[src/rtl/fp32_pkg.sv]
// Shared constants, FSM encodings and operand classification for the sequential
// single-precision multiplier.
package fp32_pkg;

  localparam int          BIAS       = 127;
  localparam logic [31:0] QNAN       = 32'h7FC00000;
  localparam logic [31:0] POS_INF    = 32'h7F800000;
  localparam logic [9:0]  EXP_MAX    = 10'd255;
  localparam int          MUL_CYCLES = 24;
  localparam logic [4:0]  MUL_LAST   = 5'(MUL_CYCLES - 1);
  localparam logic [9:0]  NEG_BIAS   = 10'(-BIAS);

  localparam logic [1:0] IDLE = 2'd0;
  localparam logic [1:0] MUL  = 2'd1;
  localparam logic [1:0] NORM = 2'd2;

  typedef enum logic [1:0] {CLS_ZERO, CLS_NORMAL, CLS_INF, CLS_NAN} op_class_t;

  // Denormals (exp == 0) are flushed and therefore classify as zero.
  function automatic op_class_t classify(input logic [31:0] x);
    if (x[30:23] == 8'h00) return CLS_ZERO;
    if (x[30:23] == 8'hFF) return (x[22:0] == 23'h0) ? CLS_INF : CLS_NAN;
    return CLS_NORMAL;
  endfunction

endpackage

[src/rtl/adder_10bit.sv]
// 10-bit ripple-carry adder cell; results wrap modulo 2^10 (two's complement).
module adder_10bit (
  input  logic [9:0] a_i,
  input  logic [9:0] b_i,
  input  logic       cin_i,
  output logic [9:0] sum_o
);
  logic [10:0] c;

  assign c[0] = cin_i;
  for (genvar i = 0; i < 10; i++) begin : g_fa
    assign sum_o[i] = a_i[i] ^ b_i[i] ^ c[i];
    assign c[i+1]   = (a_i[i] & b_i[i]) | (c[i] & (a_i[i] ^ b_i[i]));
  end
endmodule

[src/rtl/adder_24bit.sv]
// 24-bit ripple-carry adder cell.
module adder_24bit (
  input  logic [23:0] a_i,
  input  logic [23:0] b_i,
  input  logic        cin_i,
  output logic [23:0] sum_o,
  output logic        cout_o
);
  logic [24:0] c;

  assign c[0] = cin_i;
  for (genvar i = 0; i < 24; i++) begin : g_fa
    assign sum_o[i] = a_i[i] ^ b_i[i] ^ c[i];
    assign c[i+1]   = (a_i[i] & b_i[i]) | (c[i] & (a_i[i] ^ b_i[i]));
  end
  assign cout_o = c[24];
endmodule

[src/rtl/mant_mul_seq.sv]
// 24x24 shift-add mantissa multiplier: one multiplier bit per step, product
// complete after MUL_CYCLES steps.
module mant_mul_seq import fp32_pkg::*; (
  input  logic        clk_i,
  input  logic        rst_i,
  input  logic        load_i,
  input  logic        step_i,
  input  logic [23:0] mcand_i,
  input  logic [23:0] mplier_i,
  output logic [47:0] product_o,
  output logic        last_o
);
  logic [23:0] m_q, l_q;
  logic [24:0] h_q, h_add;
  logic [4:0]  cnt_q;
  logic [23:0] sum;
  logic        cout;

  adder_24bit u_add (
    .a_i   (h_q[23:0]),
    .b_i   (m_q),
    .cin_i (1'b0),
    .sum_o (sum),
    .cout_o(cout)
  );

  assign h_add = l_q[0] ? {cout, sum} : h_q;

  always_ff @(posedge clk_i or posedge rst_i) begin
    if (rst_i) begin
      m_q   <= '0;
      l_q   <= '0;
      h_q   <= '0;
      cnt_q <= '0;
    end else if (load_i) begin
      m_q   <= mcand_i;
      l_q   <= mplier_i;
      h_q   <= '0;
      cnt_q <= '0;
    end else if (step_i) begin
      h_q   <= {1'b0, h_add[24:1]};
      l_q   <= {h_add[0], l_q[23:1]};
      cnt_q <= cnt_q + 5'd1;
    end
  end

  assign product_o = {h_q[23:0], l_q};
  assign last_o    = (cnt_q == MUL_LAST);
endmodule

[src/rtl/fp32_mul_seq.sv]
// Sequential IEEE-754 single multiplier, round-toward-zero, denormals flushed.
// Fixed 25-cycle latency from accept to result for every operand class.
//   state | meaning
//   IDLE  | waiting for start; captures operands and classes
//   MUL   | 24 shift-add mantissa steps
//   NORM  | exponent/normalise, register result and flags, pulse done
module fp32_mul_seq import fp32_pkg::*; (
  input  logic        clk,
  input  logic        rst,
  input  logic        start,
  input  logic [31:0] a,
  input  logic [31:0] b,
  output logic        busy,
  output logic        done,
  output logic [31:0] result,
  output logic        ovf,
  output logic        unf,
  output logic        inv
);
  logic [1:0]  state_q, state_d;
  logic        sign_q;
  logic [7:0]  ea_q, eb_q;
  op_class_t   cls_a_q, cls_b_q;
  logic        accept, mul_last;
  logic [47:0] prod;
  logic [22:0] unused_prod_lo;
  logic [9:0]  esum, eexp;
  logic [22:0] mant;
  logic [31:0] res_d;
  logic        ovf_d, unf_d, inv_d;
  logic        any_nan, any_inf, any_zero;

  assign accept = (state_q == IDLE) && start;
  assign busy   = (state_q != IDLE);

  mant_mul_seq u_mul (
    .clk_i    (clk),
    .rst_i    (rst),
    .load_i   (accept),
    .step_i   (state_q == MUL),
    .mcand_i  ({1'b1, a[22:0]}),
    .mplier_i ({1'b1, b[22:0]}),
    .product_o(prod),
    .last_o   (mul_last)
  );

  // Second adder folds in -BIAS and the normalisation increment via carry-in.
  adder_10bit u_eadd (
    .a_i  ({2'b00, ea_q}),
    .b_i  ({2'b00, eb_q}),
    .cin_i(1'b0),
    .sum_o(esum)
  );

  adder_10bit u_ebias (
    .a_i  (esum),
    .b_i  (NEG_BIAS),
    .cin_i(prod[47]),
    .sum_o(eexp)
  );

  // Low product bits are discarded by truncation.
  assign unused_prod_lo = prod[22:0];
  assign mant = prod[47] ? prod[46:24] : prod[45:23];

  always_comb begin
    state_d = state_q;
    case (state_q)
      IDLE:    if (start) state_d = MUL;
      MUL:     if (mul_last) state_d = NORM;
      NORM:    state_d = IDLE;
      default: state_d = IDLE;
    endcase
  end

  always_comb begin
    any_nan  = (cls_a_q == CLS_NAN)  || (cls_b_q == CLS_NAN);
    any_inf  = (cls_a_q == CLS_INF)  || (cls_b_q == CLS_INF);
    any_zero = (cls_a_q == CLS_ZERO) || (cls_b_q == CLS_ZERO);
    res_d = {sign_q, 31'h0};
    ovf_d = 1'b0;
    unf_d = 1'b0;
    inv_d = 1'b0;
    if (any_nan || (any_inf && any_zero)) begin
      res_d = QNAN;
      inv_d = 1'b1;
    end else if (any_inf) begin
      res_d = {sign_q, POS_INF[30:0]};
    end else if (any_zero) begin
      res_d = {sign_q, 31'h0};
    end else if ($signed(eexp) >= $signed(EXP_MAX)) begin
      res_d = {sign_q, POS_INF[30:0]};
      ovf_d = 1'b1;
    end else if ($signed(eexp) <= $signed(10'd0)) begin
      res_d = {sign_q, 31'h0};
      unf_d = 1'b1;
    end else begin
      res_d = {sign_q, eexp[7:0], mant};
    end
  end

  always_ff @(posedge clk or posedge rst) begin
    if (rst) begin
      state_q <= IDLE;
      sign_q  <= 1'b0;
      ea_q    <= '0;
      eb_q    <= '0;
      cls_a_q <= CLS_ZERO;
      cls_b_q <= CLS_ZERO;
      done    <= 1'b0;
      result  <= '0;
      ovf     <= 1'b0;
      unf     <= 1'b0;
      inv     <= 1'b0;
    end else begin
      state_q <= state_d;
      done    <= 1'b0;
      if (accept) begin
        sign_q  <= a[31] ^ b[31];
        ea_q    <= a[30:23];
        eb_q    <= b[30:23];
        cls_a_q <= classify(a);
        cls_b_q <= classify(b);
      end
      if (state_q == NORM) begin
        result <= res_d;
        ovf    <= ovf_d;
        unf    <= unf_d;
        inv    <= inv_d;
        done   <= 1'b1;
      end
    end
  end
endmodule

[config.mk]
export PLATFORM = asap7
export DESIGN_NAME = fp32_mul_seq
export DESIGN_NICKNAME = d
export VERILOG_FILES = /design/src/rtl/fp32_pkg.sv /design/src/rtl/adder_10bit.sv /design/src/rtl/adder_24bit.sv /design/src/rtl/mant_mul_seq.sv /design/src/rtl/fp32_mul_seq.sv
export SDC_FILE = /design/constraint.sdc
export NUM_CORES = 1
export LEC_CHECK = 0
export ABC_AREA = 1
export BUFFER_PORTS_ARGS = -buffer_cell BUFx4_ASAP7_75t_R
export CAP_MARGIN = 20
export CELL_PAD_IN_SITES_DETAIL_PLACEMENT = 1
export CELL_PAD_IN_SITES_GLOBAL_PLACEMENT = 1
export CORE_MARGIN = 3
export CORE_UTILIZATION = 51
export CORNER = TC
export CTS_BUF_LIST = BUFx4_ASAP7_75t_R BUFx8_ASAP7_75t_R BUFx16f_ASAP7_75t_R
export CTS_CLUSTER_DIAMETER = 10
export CTS_CLUSTER_SIZE = 14
export DETAILED_ROUTE_END_ITERATION = 12
export PLACE_DENSITY = 0.94
export SLEW_MARGIN = 20
export SYNTH_ARGS = -nofsm -noshare
export SYNTH_HDL_FRONTEND = slang
export SYNTH_SLANG_ARGS = --single-unit
[constraint.sdc]
# times in ps, capacitances in fF
create_clock -name clk -period 2220 [get_ports clk]
set_input_delay 444 -clock clk [delete_from_list [all_inputs] [get_ports clk]]
set_output_delay 444 -clock clk [all_outputs]
set_load 0.5 [all_outputs]
==> results of run 1 <==
==> path summary, 6_finish.rpt <==
kind	end	slack (ps)	depth (start not counted)
max in group asynchronous	u_mul.cnt_q[3]$_DFFE_PP0P_	1659	3
min in group asynchronous	done$_DFF_PP0_	376	2
worst min-delay path	result[30]$_DFFE_PP0P_	60	1
worst min register to register	result[30]$_DFFE_PP0P_	60	1
worst max-delay path	u_mul.h_q[22]$_DFFE_PP0P_	937	48
worst max register to register	u_mul.h_q[22]$_DFFE_PP0P_	937	48
==> placed cells by master, fill, tap and decap left out, types with 24 or more instances in the layout <==
master / n
AND3x1_ASAP7_75t_R: 28
OR2x2_ASAP7_75t_R: 24
NOR2x1_ASAP7_75t_R: 86
NAND2x1_ASAP7_75t_R: 32
INVx1_ASAP7_75t_R: 158
TIEHIx1_ASAP7_75t_R: 136
FAx1_ASAP7_75t_R: 30
OAI21x1_ASAP7_75t_R: 38
AND2x2_ASAP7_75t_R: 28
DFFASRHQNx1_ASAP7_75t_R: 136
BUFx4_ASAP7_75t_R: 104
AO21x1_ASAP7_75t_R: 77
AO32x1_ASAP7_75t_R: 27
OR3x1_ASAP7_75t_R: 31
==> cells by family (layout without fill, tap and decap cells) <==
group / Yosys count / after routing / synth area share, %
other cells: 1 / 136 / 0.0387
fa+ha+maj: 30 / 30 / 5.42
simple gates: 251 / 251 / 20.1
flops: 136 / 136 / 45.6
compound gates: 190 / 190 / 18.2
xor+xnor: 8 / 8 / 1.15
buf+inv: 207 / 302 / 9.41
==> cells in the mapped netlist, types with 2 or more instances <==
cell / n
AO21x1_ASAP7_75t_R: 77
OR3x1_ASAP7_75t_R: 31
BUFx2_ASAP7_75t_R: 44
AO221x1_ASAP7_75t_R: 23
DFFASRHQNx1_ASAP7_75t_R: 136
XOR2x2_ASAP7_75t_R: 7
AO22x1_ASAP7_75t_R: 2
OAI21x1_ASAP7_75t_R: 38
AOI21x1_ASAP7_75t_R: 17
INVx1_ASAP7_75t_R: 159
OR4x1_ASAP7_75t_R: 8
AND2x2_ASAP7_75t_R: 28
AO32x1_ASAP7_75t_R: 27
OA21x2_ASAP7_75t_R: 4
AND4x1_ASAP7_75t_R: 3
OR5x1_ASAP7_75t_R: 6
OR2x2_ASAP7_75t_R: 24
BUFx6f_ASAP7_75t_R: 2
BUFx3_ASAP7_75t_R: 2
NOR2x1_ASAP7_75t_R: 86
NAND2x1_ASAP7_75t_R: 32
FAx1_ASAP7_75t_R: 30
AND3x1_ASAP7_75t_R: 28
==> worst reg2reg max path: cells and delay by family, from the launching register on <==
kind	cells	stage delay [ps]
compound gates	1	29
flops	1	70
simple gates	2	65
fa+ha+maj	23	641
buf+inv	22	469
==> metal layers <==
metal	wire, um	track usage [%]	vias up
M2	838	14.8	4526
M3	1330	15.1	534
M4	337	3.40	92
M5	109	2.34	0
M6	0	0	0
M7	0	0	-
M1	-	-	2907
==> flip-flops by register name, indices dropped and copies added, names as in the netlist <==
register	flops
u_mul.h_q	24
eb_q	8
u_mul.m_q	24
u_mul.cnt_q	5
ea_q	8
unf	1
result	32
sign_q	1
ovf	1
u_mul.l_q	24
state_q	2
cls_a_q	2
inv	1
cls_b_q	2
done	1
==> where the power goes <==
part           internal, mW  total (mW)  switching, mW
logic                 0.115       0.250          0.135
clock network        0.0554      0.0913         0.0359
registers             0.107       0.135         0.0276
total                 0.278       0.476          0.198
==> layout make-up <==
cell class	instances	area (sq um)
well taps	108	3.15
tie cells	136	5.95
repair buffers	111	11.4
clock buffers	18	5.41
inverters	159	7.00
clock inverters	14	1.22
fillers	1579	80.1
multi-input cells	479	50.7
flip-flops and latches	136	51.6
==> metrics by stage <==
| stage | std cells | utilization (%) | cell area (sq um) | hold slack (ps) | total power, mW |
|---|---|---|---|---|---|
| after detailed placement | 1129 | 59.9 | 130 | 59.2 | 0.384 |
| final | 1161 | 63.0 | 136 | 59.5 | 0.476 |
| after global placement | 1127 | 59.8 | 129 | 59.2 | 0.374 |
| after floorplan | 958 | - | 119 | 55.0 | 0.353 |
| after CTS | 1161 | 63.0 | 136 | 59.7 | 0.478 |
| after global routing | 1161 | 63.0 | 136 | 61.3 | 0.495 |
==> impl_metrics.sql, run 1 <==
INSERT INTO impl_metrics (metric_group, metric, value, unit) VALUES
('layout', 'area_delta_synth_final', '20.8', '%'),
('hold_path', 'hold_path.startpoint', 'result[30]$_DFFE_PP0P_', ''),
('timing', 'report.final.slew_viol_count', '0', ''),
('logic_synthesis', 'synth.lib_cells_used.distinct', '32', ''),
('worst_setup_path', 'r2r_start', 'u_mul.m_q[0]$_DFFE_PP0P_', ''),
('logic_synthesis', 'synth.ff_latch_count', '136', ''),
('timing', 'max_freq', '779', 'MHz'),
('logic_synthesis', 'postSynthCellCount', '823', ''),
('floorplan', 'num_rows', '54', ''),
('routing', 'finalWirelength', '2620', 'um'),
('routing', 'vias_per_cell', '6.94', ''),
('logic_synthesis', 'synthesis.yosys.warnings', '1', ''),
('hold_path', 'worst_hold_path_type', 'register to register', ''),
('logic_synthesis', 'synthDominantAreaCellType', 'DFFASRHQNx1_ASAP7_75t_R', ''),
('layout', 'final_net_count', '1137', ''),
('place', 'dp_worst_setup_slack', '953', 'ps'),
('timing', 'slew-limit-headroom', '24.9', '%'),
('worst_setup_path', 'worst_setup_path_startpoint', 'u_mul.m_q[0]$_DFFE_PP0P_', ''),
('worst_setup_path', 'timing.critical_path.to_type', 'register', ''),
('timing', 'timing.final.ws_setup', '937', 'ps'),
('run_status', 'run_status', 'finished, final reports clean', ''),
('routing', 'drt_first_pass_iters', '4', ''),
('worst_setup_path', 'critPathBufInv', '22', ''),
('place', 'post-dp-hpwl', '1880', 'um'),
('clocking', 'source_to_sink_clock_delay_at_the_later_pin_of_the_worst_skew_pair', '108', 'ps'),
('floorplan', 'initial_utilization', '52.2', '%'),
('timing', 'timing.final.crit_period', '1283', 'ps'),
('routing', 'detail-route-antenna-nets', '0', ''),
('clocking', 'clk_transition_reported_paths', '15', 'ps'),
('worst_setup_path', 'startpoint_type', 'register', ''),
('clocking', 'ctsResizeCount', '0', ''),
('clocking', 'clock-root-buffer', 'BUFx4_ASAP7_75t_R', ''),
('floorplan', 'chipWidth', '20.9', 'um'),
('logic_synthesis', 'netlist.area_leader.share', '45.6', '%'),
('logic_synthesis', 'synth-async-reset-ratio', '100', '%'),
('timing', 'finalSetupViolCount', '0', ''),
('job', 'max_capacitance_violation_total', '0', ''),
('power', 'p_leak', '93.3', 'nW'),
('worst_setup_path', 'criticalPathCategory', 'register to register', ''),
('worst_setup_path', 'critical-path-top-cell-by-count', 'FAx1_ASAP7_75t_R', ''),
('clocking', 'cts_inserted_buffers', '17', ''),
('clocking', 'cts_hold_buffers', '0', ''),
('routing', 'detail_route.wl_per_cell', '2.25', 'um'),
('grt', 'grt.total_usage', '7.31', '%'),
('routing', 'drt_iter0_markers', '229', ''),
('floorplan', 'floorplan.die_area', '436', 'sq um'),
('worst_setup_path', 'timing.critical_path.required', '2315', 'ps'),
('worst_setup_path', 'worst_path_dominant_cell_family', 'adder cells', ''),
('layout', 'diodes', '0', ''),
('layout', 'layout-drive-gt1-share', '19.9', '%'),
('logic_synthesis', 'syn-mean-instance-area', '0.137', 'sq um'),
('grt', 'globalRouteOverflowTotal', '0', ''),
('place', 'globalplace.congestion', '0.557', ''),
('timing', 'worst_pin_slew', '240', 'ps'),
('grt', 'grt_pass1_wl', '4140', 'um'),
('timing', 'hold_violations', '0', ''),
('logic_synthesis', 'postSynth.topFlopCell', 'DFFASRHQNx1_ASAP7_75t_R', ''),
('grt', 'maximum_number_of_pins_on_one_net_before_global_route_repair', '110', ''),
('worst_setup_path', 'critPathSlowestCell', 'DFFASRHQNx1_ASAP7_75t_R', ''),
('clocking', 'clock_tree.htree_level_count', '4', ''),
('floorplan', 'placeableCoreArea', '217', 'sq um'),
('worst_setup_path', 'timing.critical_path.fanout_max', '3', ''),
('power', 'vdd.ir_drop.worst', '1.01', 'mV'),
('routing', 'remaining_drc_errors', '0', ''),
('clocking', 'cts_post_setup_buffers_inserted', '0', ''),
('routing', 'via_count', '8059', ''),
('timing', 'clock_skew', '8.59', 'ps'),
('timing', 'final_min_period_over_clock_period', '57.8', '%'),
('logic_synthesis', 'ys_seq_area_share', '45.6', '%'),
('clocking', 'cts_tree', 'done', ''),
('timing', 'totalNegativeSetupSlack', '0', 'ps');
Power figures use the tool's default switching activity.
==> inputs of run 2 (changes only) <==
- CORE_UTILIZATION: 51 -> 43
- PLACE_DENSITY: 0.94 -> 0.86
- clock period: 2220 -> 1110 ps (I/O delays scaled with it)
==> impl_metrics.sql, run 2 (same netlist as run 1, synthesis figures left out) <==
INSERT INTO impl_metrics (metric_group, metric, value, unit) VALUES
('floorplan', 'io_pins', '104', ''),
('layout', 'layout_common_cells', '158 x INVx1_ASAP7_75t_R, 136 x DFFASRHQNx1_ASAP7_75t_R, 136 x TIEHIx1_ASAP7_75t_R', ''),
('floorplan', 'placeableCoreArea', '257', 'sq um'),
('worst_setup_path', 'criticalPathCategory', 'register to register', ''),
('worst_setup_path', 'critPathSlowestCell', 'DFFASRHQNx1_ASAP7_75t_R', ''),
('timing', 'final_min_period_over_clock_period', '102', '%'),
('place', 'port-buffer-count', '103', ''),
('hold_path', 'worst_hold_path_type', 'register to register', ''),
('place', 'globalplace.congestion', '0.527', ''),
('worst_setup_path', 'critical-path-top-cell-by-count', 'FAx1_ASAP7_75t_R', ''),
('layout', 'area_delta_synth_final', '22.4', '%'),
('routing', 'drt_first_pass_iters', '4', ''),
('routing', 'vias_per_cell', '6.71', ''),
('floorplan', 'num_rows', '59', ''),
('timing', 'worst_pin_slew', '221', 'ps'),
('grt', 'globalRouteOverflowTotal', '0', ''),
('clocking', 'clock-root-buffer', 'BUFx4_ASAP7_75t_R', ''),
('routing', 'detail-route-antenna-nets', '0', ''),
('grt', 'via_count_of_the_first_global_routing_pass', '7676', ''),
('routing', 'detail_route.wl_per_cell', '2.18', 'um'),
('power', 'p_leak', '95.8', 'nW'),
('worst_setup_path', 'startpoint_type', 'register', ''),
('floorplan', 'floorplan.die_area', '493', 'sq um'),
('timing', 'report.final.slew_viol_count', '0', ''),
('grt', 'grt.total_usage', '6.38', '%'),
('grt', 'maximum_number_of_pins_on_one_net_before_global_route_repair', '109', ''),
('power', 'power.share.combinational', '52.1', '%'),
('worst_setup_path', 'timing.critical_path.to_type', 'register', ''),
('run_status', 'violations_in_the_final_reports', 'negative setup slack', ''),
('clocking', 'source_to_sink_clock_delay_at_the_later_pin_of_the_worst_skew_pair', '109', 'ps'),
('power', 'vdd.ir_drop.worst', '2.18', 'mV'),
('power', 'power.share.switching', '40.9', '%'),
('routing', 'finalWirelength', '2580', 'um'),
('grt', 'grt_pass1_wl', '4050', 'um'),
('layout', 'layout-drive-gt1-share', '20.8', '%'),
('layout', 'finish.utilization', '53.7', '%'),
('layout', 'largest_reg_flops', '32', ''),
('timing', 'finalSetupViolCount', '1', ''),
('worst_setup_path', 'timing.critical_path.fanout_max', '2', ''),
('timing', 'hold_violations', '0', ''),
('job', 'max_capacitance_violation_total', '0', ''),
('timing', 'rsz0062_at_grt', 'true', ''),
('floorplan', 'chipWidth', '22.2', 'um'),
('routing', 'remaining_drc_errors', '0', ''),
('power', 'p_int', '0.561', 'mW'),
('clocking', 'cts_inserted_buffers', '17', ''),
('clocking', 'cts_tree', 'done', ''),
('timing', 'timing.final.ws_setup', '-19.1', 'ps'),
('clocking', 'clk_transition_reported_paths', '14', 'ps'),
('power', 'netSwitchingPower', '0.389', 'mW'),
('clocking', 'clock_tree.htree_level_count', '4', ''),
('power', 'clockPowerShare', '19.2', '%'),
('layout', 'final_net_count', '1148', ''),
('power', 'share_seq_of_total_power', '28.7', '%'),
('floorplan', 'die-height', '22.2', 'um'),
('clocking', 'cts.sinks', '136', ''),
('layout', 'mostFrequentLayoutCell', 'INVx1_ASAP7_75t_R', ''),
('layout', 'diodes', '0', ''),
('layout', 'largest-register', 'result', ''),
('run_status', 'run_status', 'finished, violations left', ''),
('clocking', 'cts-root-to-sink-buffers', '2', ''),
('timing', 'holdWs', '56.8', 'ps'),
('power', 'design_power_total', '0.950', 'mW'),
('timing', 'timing.final.crit_period', '1129', 'ps'),
('timing', 'slew-limit-headroom', '31.1', '%'),
('worst_setup_path', 'cp_data_arrival_time', '1213', 'ps'),
('timing', 'clock_skew', '9.97', 'ps'),
('routing', 'drt_iter0_markers', '263', ''),
('worst_setup_path', 'timing.critical_path.required', '1194', 'ps'),
('power', 'cellPowerDensity', '6870', 'nW/um^2'),
('worst_setup_path', 'crit_path_max_incr_delay', '62', 'ps'),
('place', 'post-dp-hpwl', '1890', 'um'),
('floorplan', 'initial_utilization', '43.9', '%'),
('timing', 'max_freq', '886', 'MHz'),
('routing', 'via_count', '7930', '');
-- run 2: changes by cell type in the layout (fill, tap and decap cells not counted), sizes merged --
cell	change
BUF	+11
-- run 2: power groups by stage --
| stage | clock [mW] | combinational [mW] | sequential, mW |
|---|---|---|---|
| finish | 0.182 | 0.495 | 0.272 |
| global route | 0.190 | 0.524 | 0.277 |
| CTS | 0.184 | 0.496 | 0.273 |
| global placement | 0 | 0.478 | 0.273 |
| detailed placement | 0 | 0.492 | 0.275 |
| floorplan | 0 | 0.437 | 0.267 |
-- run 2: worst paths after layout --
path                                                from                   endpoint  slack (ps)  cells past startpoint
min in group asynchronous                            rst     result[21]$_DFFE_PP0P_         152                      2
worst max-delay path            u_mul.m_q[0]$_DFFE_PP0P_  u_mul.h_q[22]$_DFFE_PP0P_         -19                     48
worst min-delay path                     inv$_DFFE_PP0P_            inv$_DFFE_PP0P_          57                      1
worst min register to register           inv$_DFFE_PP0P_            inv$_DFFE_PP0P_          57                      1
worst max register to register  u_mul.m_q[0]$_DFFE_PP0P_  u_mul.h_q[22]$_DFFE_PP0P_         -19                     48
max in group asynchronous                            rst   u_mul.l_q[3]$_DFFE_PP0P_         764                      5
-- run 2: cell type report --
cell class                      instances  area [sq um]
Fill cell                            1752           119
Sequential cell                       136          51.6
Multi-Input combinational cell        479          50.7
Timing Repair Buffer                  122          12.9
Inverter                              159          7.00
Tie cell                              136          5.95
Clock buffer                           18          5.41
Tap cell                              118          3.44
Clock inverter                         14          1.22
-- run 2: worst max-delay path: cells and delay by family, from the launching register on --
family / cells / cell delay [ps]
flip-flops: 1 / 62
AND/OR/NAND/NOR: 2 / 60
buffers and inverters: 22 / 406
adder cells (fa/ha/maj): 23 / 546
AO/OA/AOI/OAI: 1 / 25
-- run 2: repair_timing --
action                     in CTS  in global routing
hold buffers                    0                  0
cloned                          0                  0
resized for setup               0                  0
pin swaps                       8                  4
setup buffers                   2                  1
setup endpoints to repair       3                  3
-- run 2: metal layers --
layer	vias up	GRT usage (%)	part of all wire, %	routed length [um]
M7	-	0	0	0
M6	0	0	0	0
M5	2	1.98	4.3	111
M4	77	3.18	12	304
M3	421	12.7	48	1250
M2	4500	13.4	35	916
M1	2930	-	-	-
-- run 2: stage by stage --
| stage | cell area [sq um] | setup TNS (ps) | setup slack (ps) | instances |
|---|---|---|---|---|
| 5_1_grt | 138 | -178 | -86.5 | 1182 |
| 3_3_place_gp | 130 | -34.9 | -34.9 | 1141 |
| 4_1_cts | 137 | -33.9 | -33.9 | 1177 |
| 2_1_floorplan | 119 | 0 | 4.05 | 958 |
| 3_5_place_dp | 130 | -67.9 | -50.8 | 1143 |
| 6_report | 138 | -19.1 | -19.1 | 1182 |
==> inputs of run 3 (changes only) <==
- CTS_BUF_LIST: BUFx4_ASAP7_75t_R BUFx8_ASAP7_75t_R BUFx16f_ASAP7_75t_R -> BUFx16f_ASAP7_75t_R
==> impl_metrics.sql, run 3 (same netlist as run 1, synthesis figures left out) <==
INSERT INTO impl_metrics (metric_group, metric, value, unit) VALUES
('run_status', 'run_status', 'finished, violations left', ''),
('run_status', 'violations_in_the_final_reports', 'negative setup slack', ''),
('layout', 'sequential_cell_area', '51.6', 'sq um'),
('worst_setup_path', 'timing.critical_path.to_type', 'register', ''),
('worst_setup_path', 'cp_data_arrival_time', '1163', 'ps'),
('clocking', 'ctsResizeCount', '0', ''),
('power', 'p_leak', '95.9', 'nW'),
('place', 'place_inst', '1143', ''),
('worst_setup_path', 'register_to_register_setup_slack', '-18', 'ps'),
('worst_setup_path', 'startpoint_type', 'register', ''),
('clocking', 'clock-root-buffer', 'BUFx16f_ASAP7_75t_R', ''),
('timing', 'timing.final.crit_period', '1128', 'ps'),
('layout', 'diodes', '0', ''),
('worst_setup_path', 'critPathSlowestCell', 'DFFASRHQNx1_ASAP7_75t_R', ''),
('timing', 'hold_violations', '0', ''),
('timing', 'max_freq', '887', 'MHz'),
('hold_path', 'worst_hold_path_type', 'register to register', ''),
('layout', 'post_route_standard_cell_area_excluding_fillers', '138', 'sq um'),
('routing', 'via_count', '7881', ''),
('timing', 'worst_pin_slew', '220', 'ps'),
('timing', 'slew-limit-headroom', '31.1', '%'),
('routing', 'finalWirelength', '2540', 'um'),
('floorplan', 'initial_utilization', '43.9', '%'),
('layout', 'mostFrequentLayoutCell', 'INVx1_ASAP7_75t_R', ''),
('place', 'globalplace.congestion', '0.527', ''),
('routing', 'vias_per_cell', '6.67', ''),
('floorplan', 'io_pins', '104', ''),
('place', 'post-dp-hpwl', '1890', 'um'),
('worst_setup_path', 'worst_setup_path_startpoint', 'u_mul.m_q[0]$_DFFE_PP0P_', ''),
('worst_setup_path', 'timing.reg2reg.worst_path_depth', '48', ''),
('worst_setup_path', 'setup.worst_path.end', 'u_mul.h_q[22]$_DFFE_PP0P_', ''),
('place', 'port-buffer-count', '103', ''),
('clocking', 'cts_inserted_buffers', '17', ''),
('floorplan', 'chipWidth', '22.2', 'um'),
('timing', 'timing.final.ws_setup', '-17.7', 'ps'),
('clocking', 'clock_tree.htree_level_count', '4', ''),
('layout', 'layout_common_cells', '158 x INVx1_ASAP7_75t_R, 136 x DFFASRHQNx1_ASAP7_75t_R, 136 x TIEHIx1_ASAP7_75t_R', ''),
('floorplan', 'num_rows', '59', ''),
('clocking', 'source_to_sink_clock_delay_at_the_later_pin_of_the_worst_skew_pair', '66', 'ps'),
('worst_setup_path', 'criticalPathCategory', 'register to register', ''),
('routing', 'detail-route-antenna-nets', '0', ''),
('power', 'vdd.ir_drop.worst', '2.76', 'mV'),
('floorplan', 'floorplan.die_area', '493', 'sq um'),
('grt', 'globalRouteOverflowTotal', '0', ''),
('grt', 'grt.total_usage', '6.38', '%'),
('timing', 'report.final.slew_viol_count', '0', ''),
('layout', 'largest-register', 'result', ''),
('job', 'max_capacitance_violation_total', '0', ''),
('timing', 'rsz0062_at_grt', 'true', ''),
('worst_setup_path', 'critical-path-top-cell-by-count', 'FAx1_ASAP7_75t_R', ''),
('routing', 'drt_first_pass_iters', '4', ''),
('worst_setup_path', 'timing.critical_path.required', '1145', 'ps'),
('clocking', 'cts-root-to-sink-buffers', '2', ''),
('worst_setup_path', 'rr_endpoint', 'u_mul.h_q[22]$_DFFE_PP0P_', ''),
('layout', 'final_net_count', '1147', ''),
('routing', 'drt_iter0_markers', '254', ''),
('hold_path', 'holdPathStages', '1', ''),
('clocking', 'cts_tree', 'done', ''),
('worst_setup_path', 'r2r_start', 'u_mul.m_q[0]$_DFFE_PP0P_', ''),
('place', 'detailed_place.area', '130', 'sq um'),
('layout', 'largest_reg_flops', '32', ''),
('floorplan', 'placeableCoreArea', '257', 'sq um'),
('power', 'cellPowerDensity', '6860', 'nW/um^2'),
('layout', 'fillCellCount', '1744', ''),
('routing', 'detail_route.wl_per_cell', '2.15', 'um'),
('floorplan', 'die-height', '22.2', 'um'),
('timing', 'clock_skew', '13.3', 'ps'),
('layout', 'area_delta_synth_final', '22.4', '%'),
('timing', 'final_min_period_over_clock_period', '102', '%'),
('layout', 'finish.utilization', '53.8', '%'),
('grt', 'maximum_number_of_pins_on_one_net_before_global_route_repair', '109', ''),
('timing', 'finalSetupViolCount', '1', ''),
('clocking', 'cts.sinks', '136', ''),
('worst_setup_path', 'timing.critical_path.fanout_max', '2', ''),
('clocking', 'clk_transition_reported_paths', '12', 'ps'),
('routing', 'remaining_drc_errors', '0', ''),
('grt', 'via_count_of_the_first_global_routing_pass', '7710', ''),
('power', 'design_power_total', '0.948', 'mW'),
('layout', 'finish.cell_count_without_fillers', '1181', ''),
('place', 'dp_worst_setup_slack', '-50.8', 'ps'),
('grt', 'grt_pass1_wl', '4050', 'um'),
('layout', 'layout-drive-gt1-share', '20.7', '%'),
('layout', 'multi_input_combinational_cell_area', '50.7', 'sq um'),
('worst_setup_path', 'crit_path_max_incr_delay', '60', 'ps'),
('clocking', 'cts_hold_buffers', '0', '');
## run 3: cell count changes in the layout (fill, tap and decap cells not counted), sizes merged
cell / previous run / this run
BUF: 140 / 138
INV: 173 / 174
## run 3: critical path, delay by kind of cell (launching register included)
family	cells	cell delay [ps]
fa+ha+maj	23	546
compound gates	1	24
buf+inv	22	407
simple gates	2	61
flops	1	60
## run 3: layout make-up
cell class | count | area share, %
inverters | 159 | 5.06
clock buffers | 17 | 3.94
clock inverters | 15 | 0.928
multi-input cells | 479 | 36.7
tie cells | 136 | 4.30
well taps | 118 | 2.49
flip-flops and latches | 136 | 37.3
repair buffers | 121 | 9.29
## run 3: worst min path at each step
stage,startpoint,end,slack [ps]
6_report,inv$_DFFE_PP0P_,inv$_DFFE_PP0P_,57
4_1_cts,inv$_DFFE_PP0P_,inv$_DFFE_PP0P_,57
3_5_place_dp,inv$_DFFE_PP0P_,inv$_DFFE_PP0P_,58
2_1_floorplan,inv$_DFFE_PP0P_,inv$_DFFE_PP0P_,55
3_3_place_gp,inv$_DFFE_PP0P_,inv$_DFFE_PP0P_,57
5_1_grt,inv$_DFFE_PP0P_,inv$_DFFE_PP0P_,59
## run 3: layer usage
layer / up-vias / global-route usage [%] / routed length (um)
M3: 405 / 12.8 / 1230
M5: 2 / 1.83 / 103
M4: 74 / 3.27 / 307
M7: - / 0 / 0
M2: 4472 / 13.3 / 903
M1: 2928 / - / -
M6: 0 / 0 / 0
## run 3: timing repair
| action | CTS | global route |
|---|---|---|
| setup buffers | 2 | 0 |
| gates cloned | 0 | 0 |
| pin swaps | 8 | 5 |
| setup endpoints to repair | 3 | 3 |
## run 3: where the power goes
group | switching (mW) | leakage (nW) | internal (mW)
Sequential | 0.0579 | 22.3 | 0.215
Clock | 0.0713 | 10.2 | 0.111
Combinational | 0.259 | 63.5 | 0.235
Total | 0.388 | 95.9 | 0.560
## run 3: stage by stage
stage | hold slack, ps | setup TNS (ps)
floorplan | 55.0 | 0
global placement | 57.0 | -34.9
detailed placement | 57.6 | -67.9
CTS | 57.4 | -36.9
global route | 59.1 | -164
finish | 56.9 | -17.7
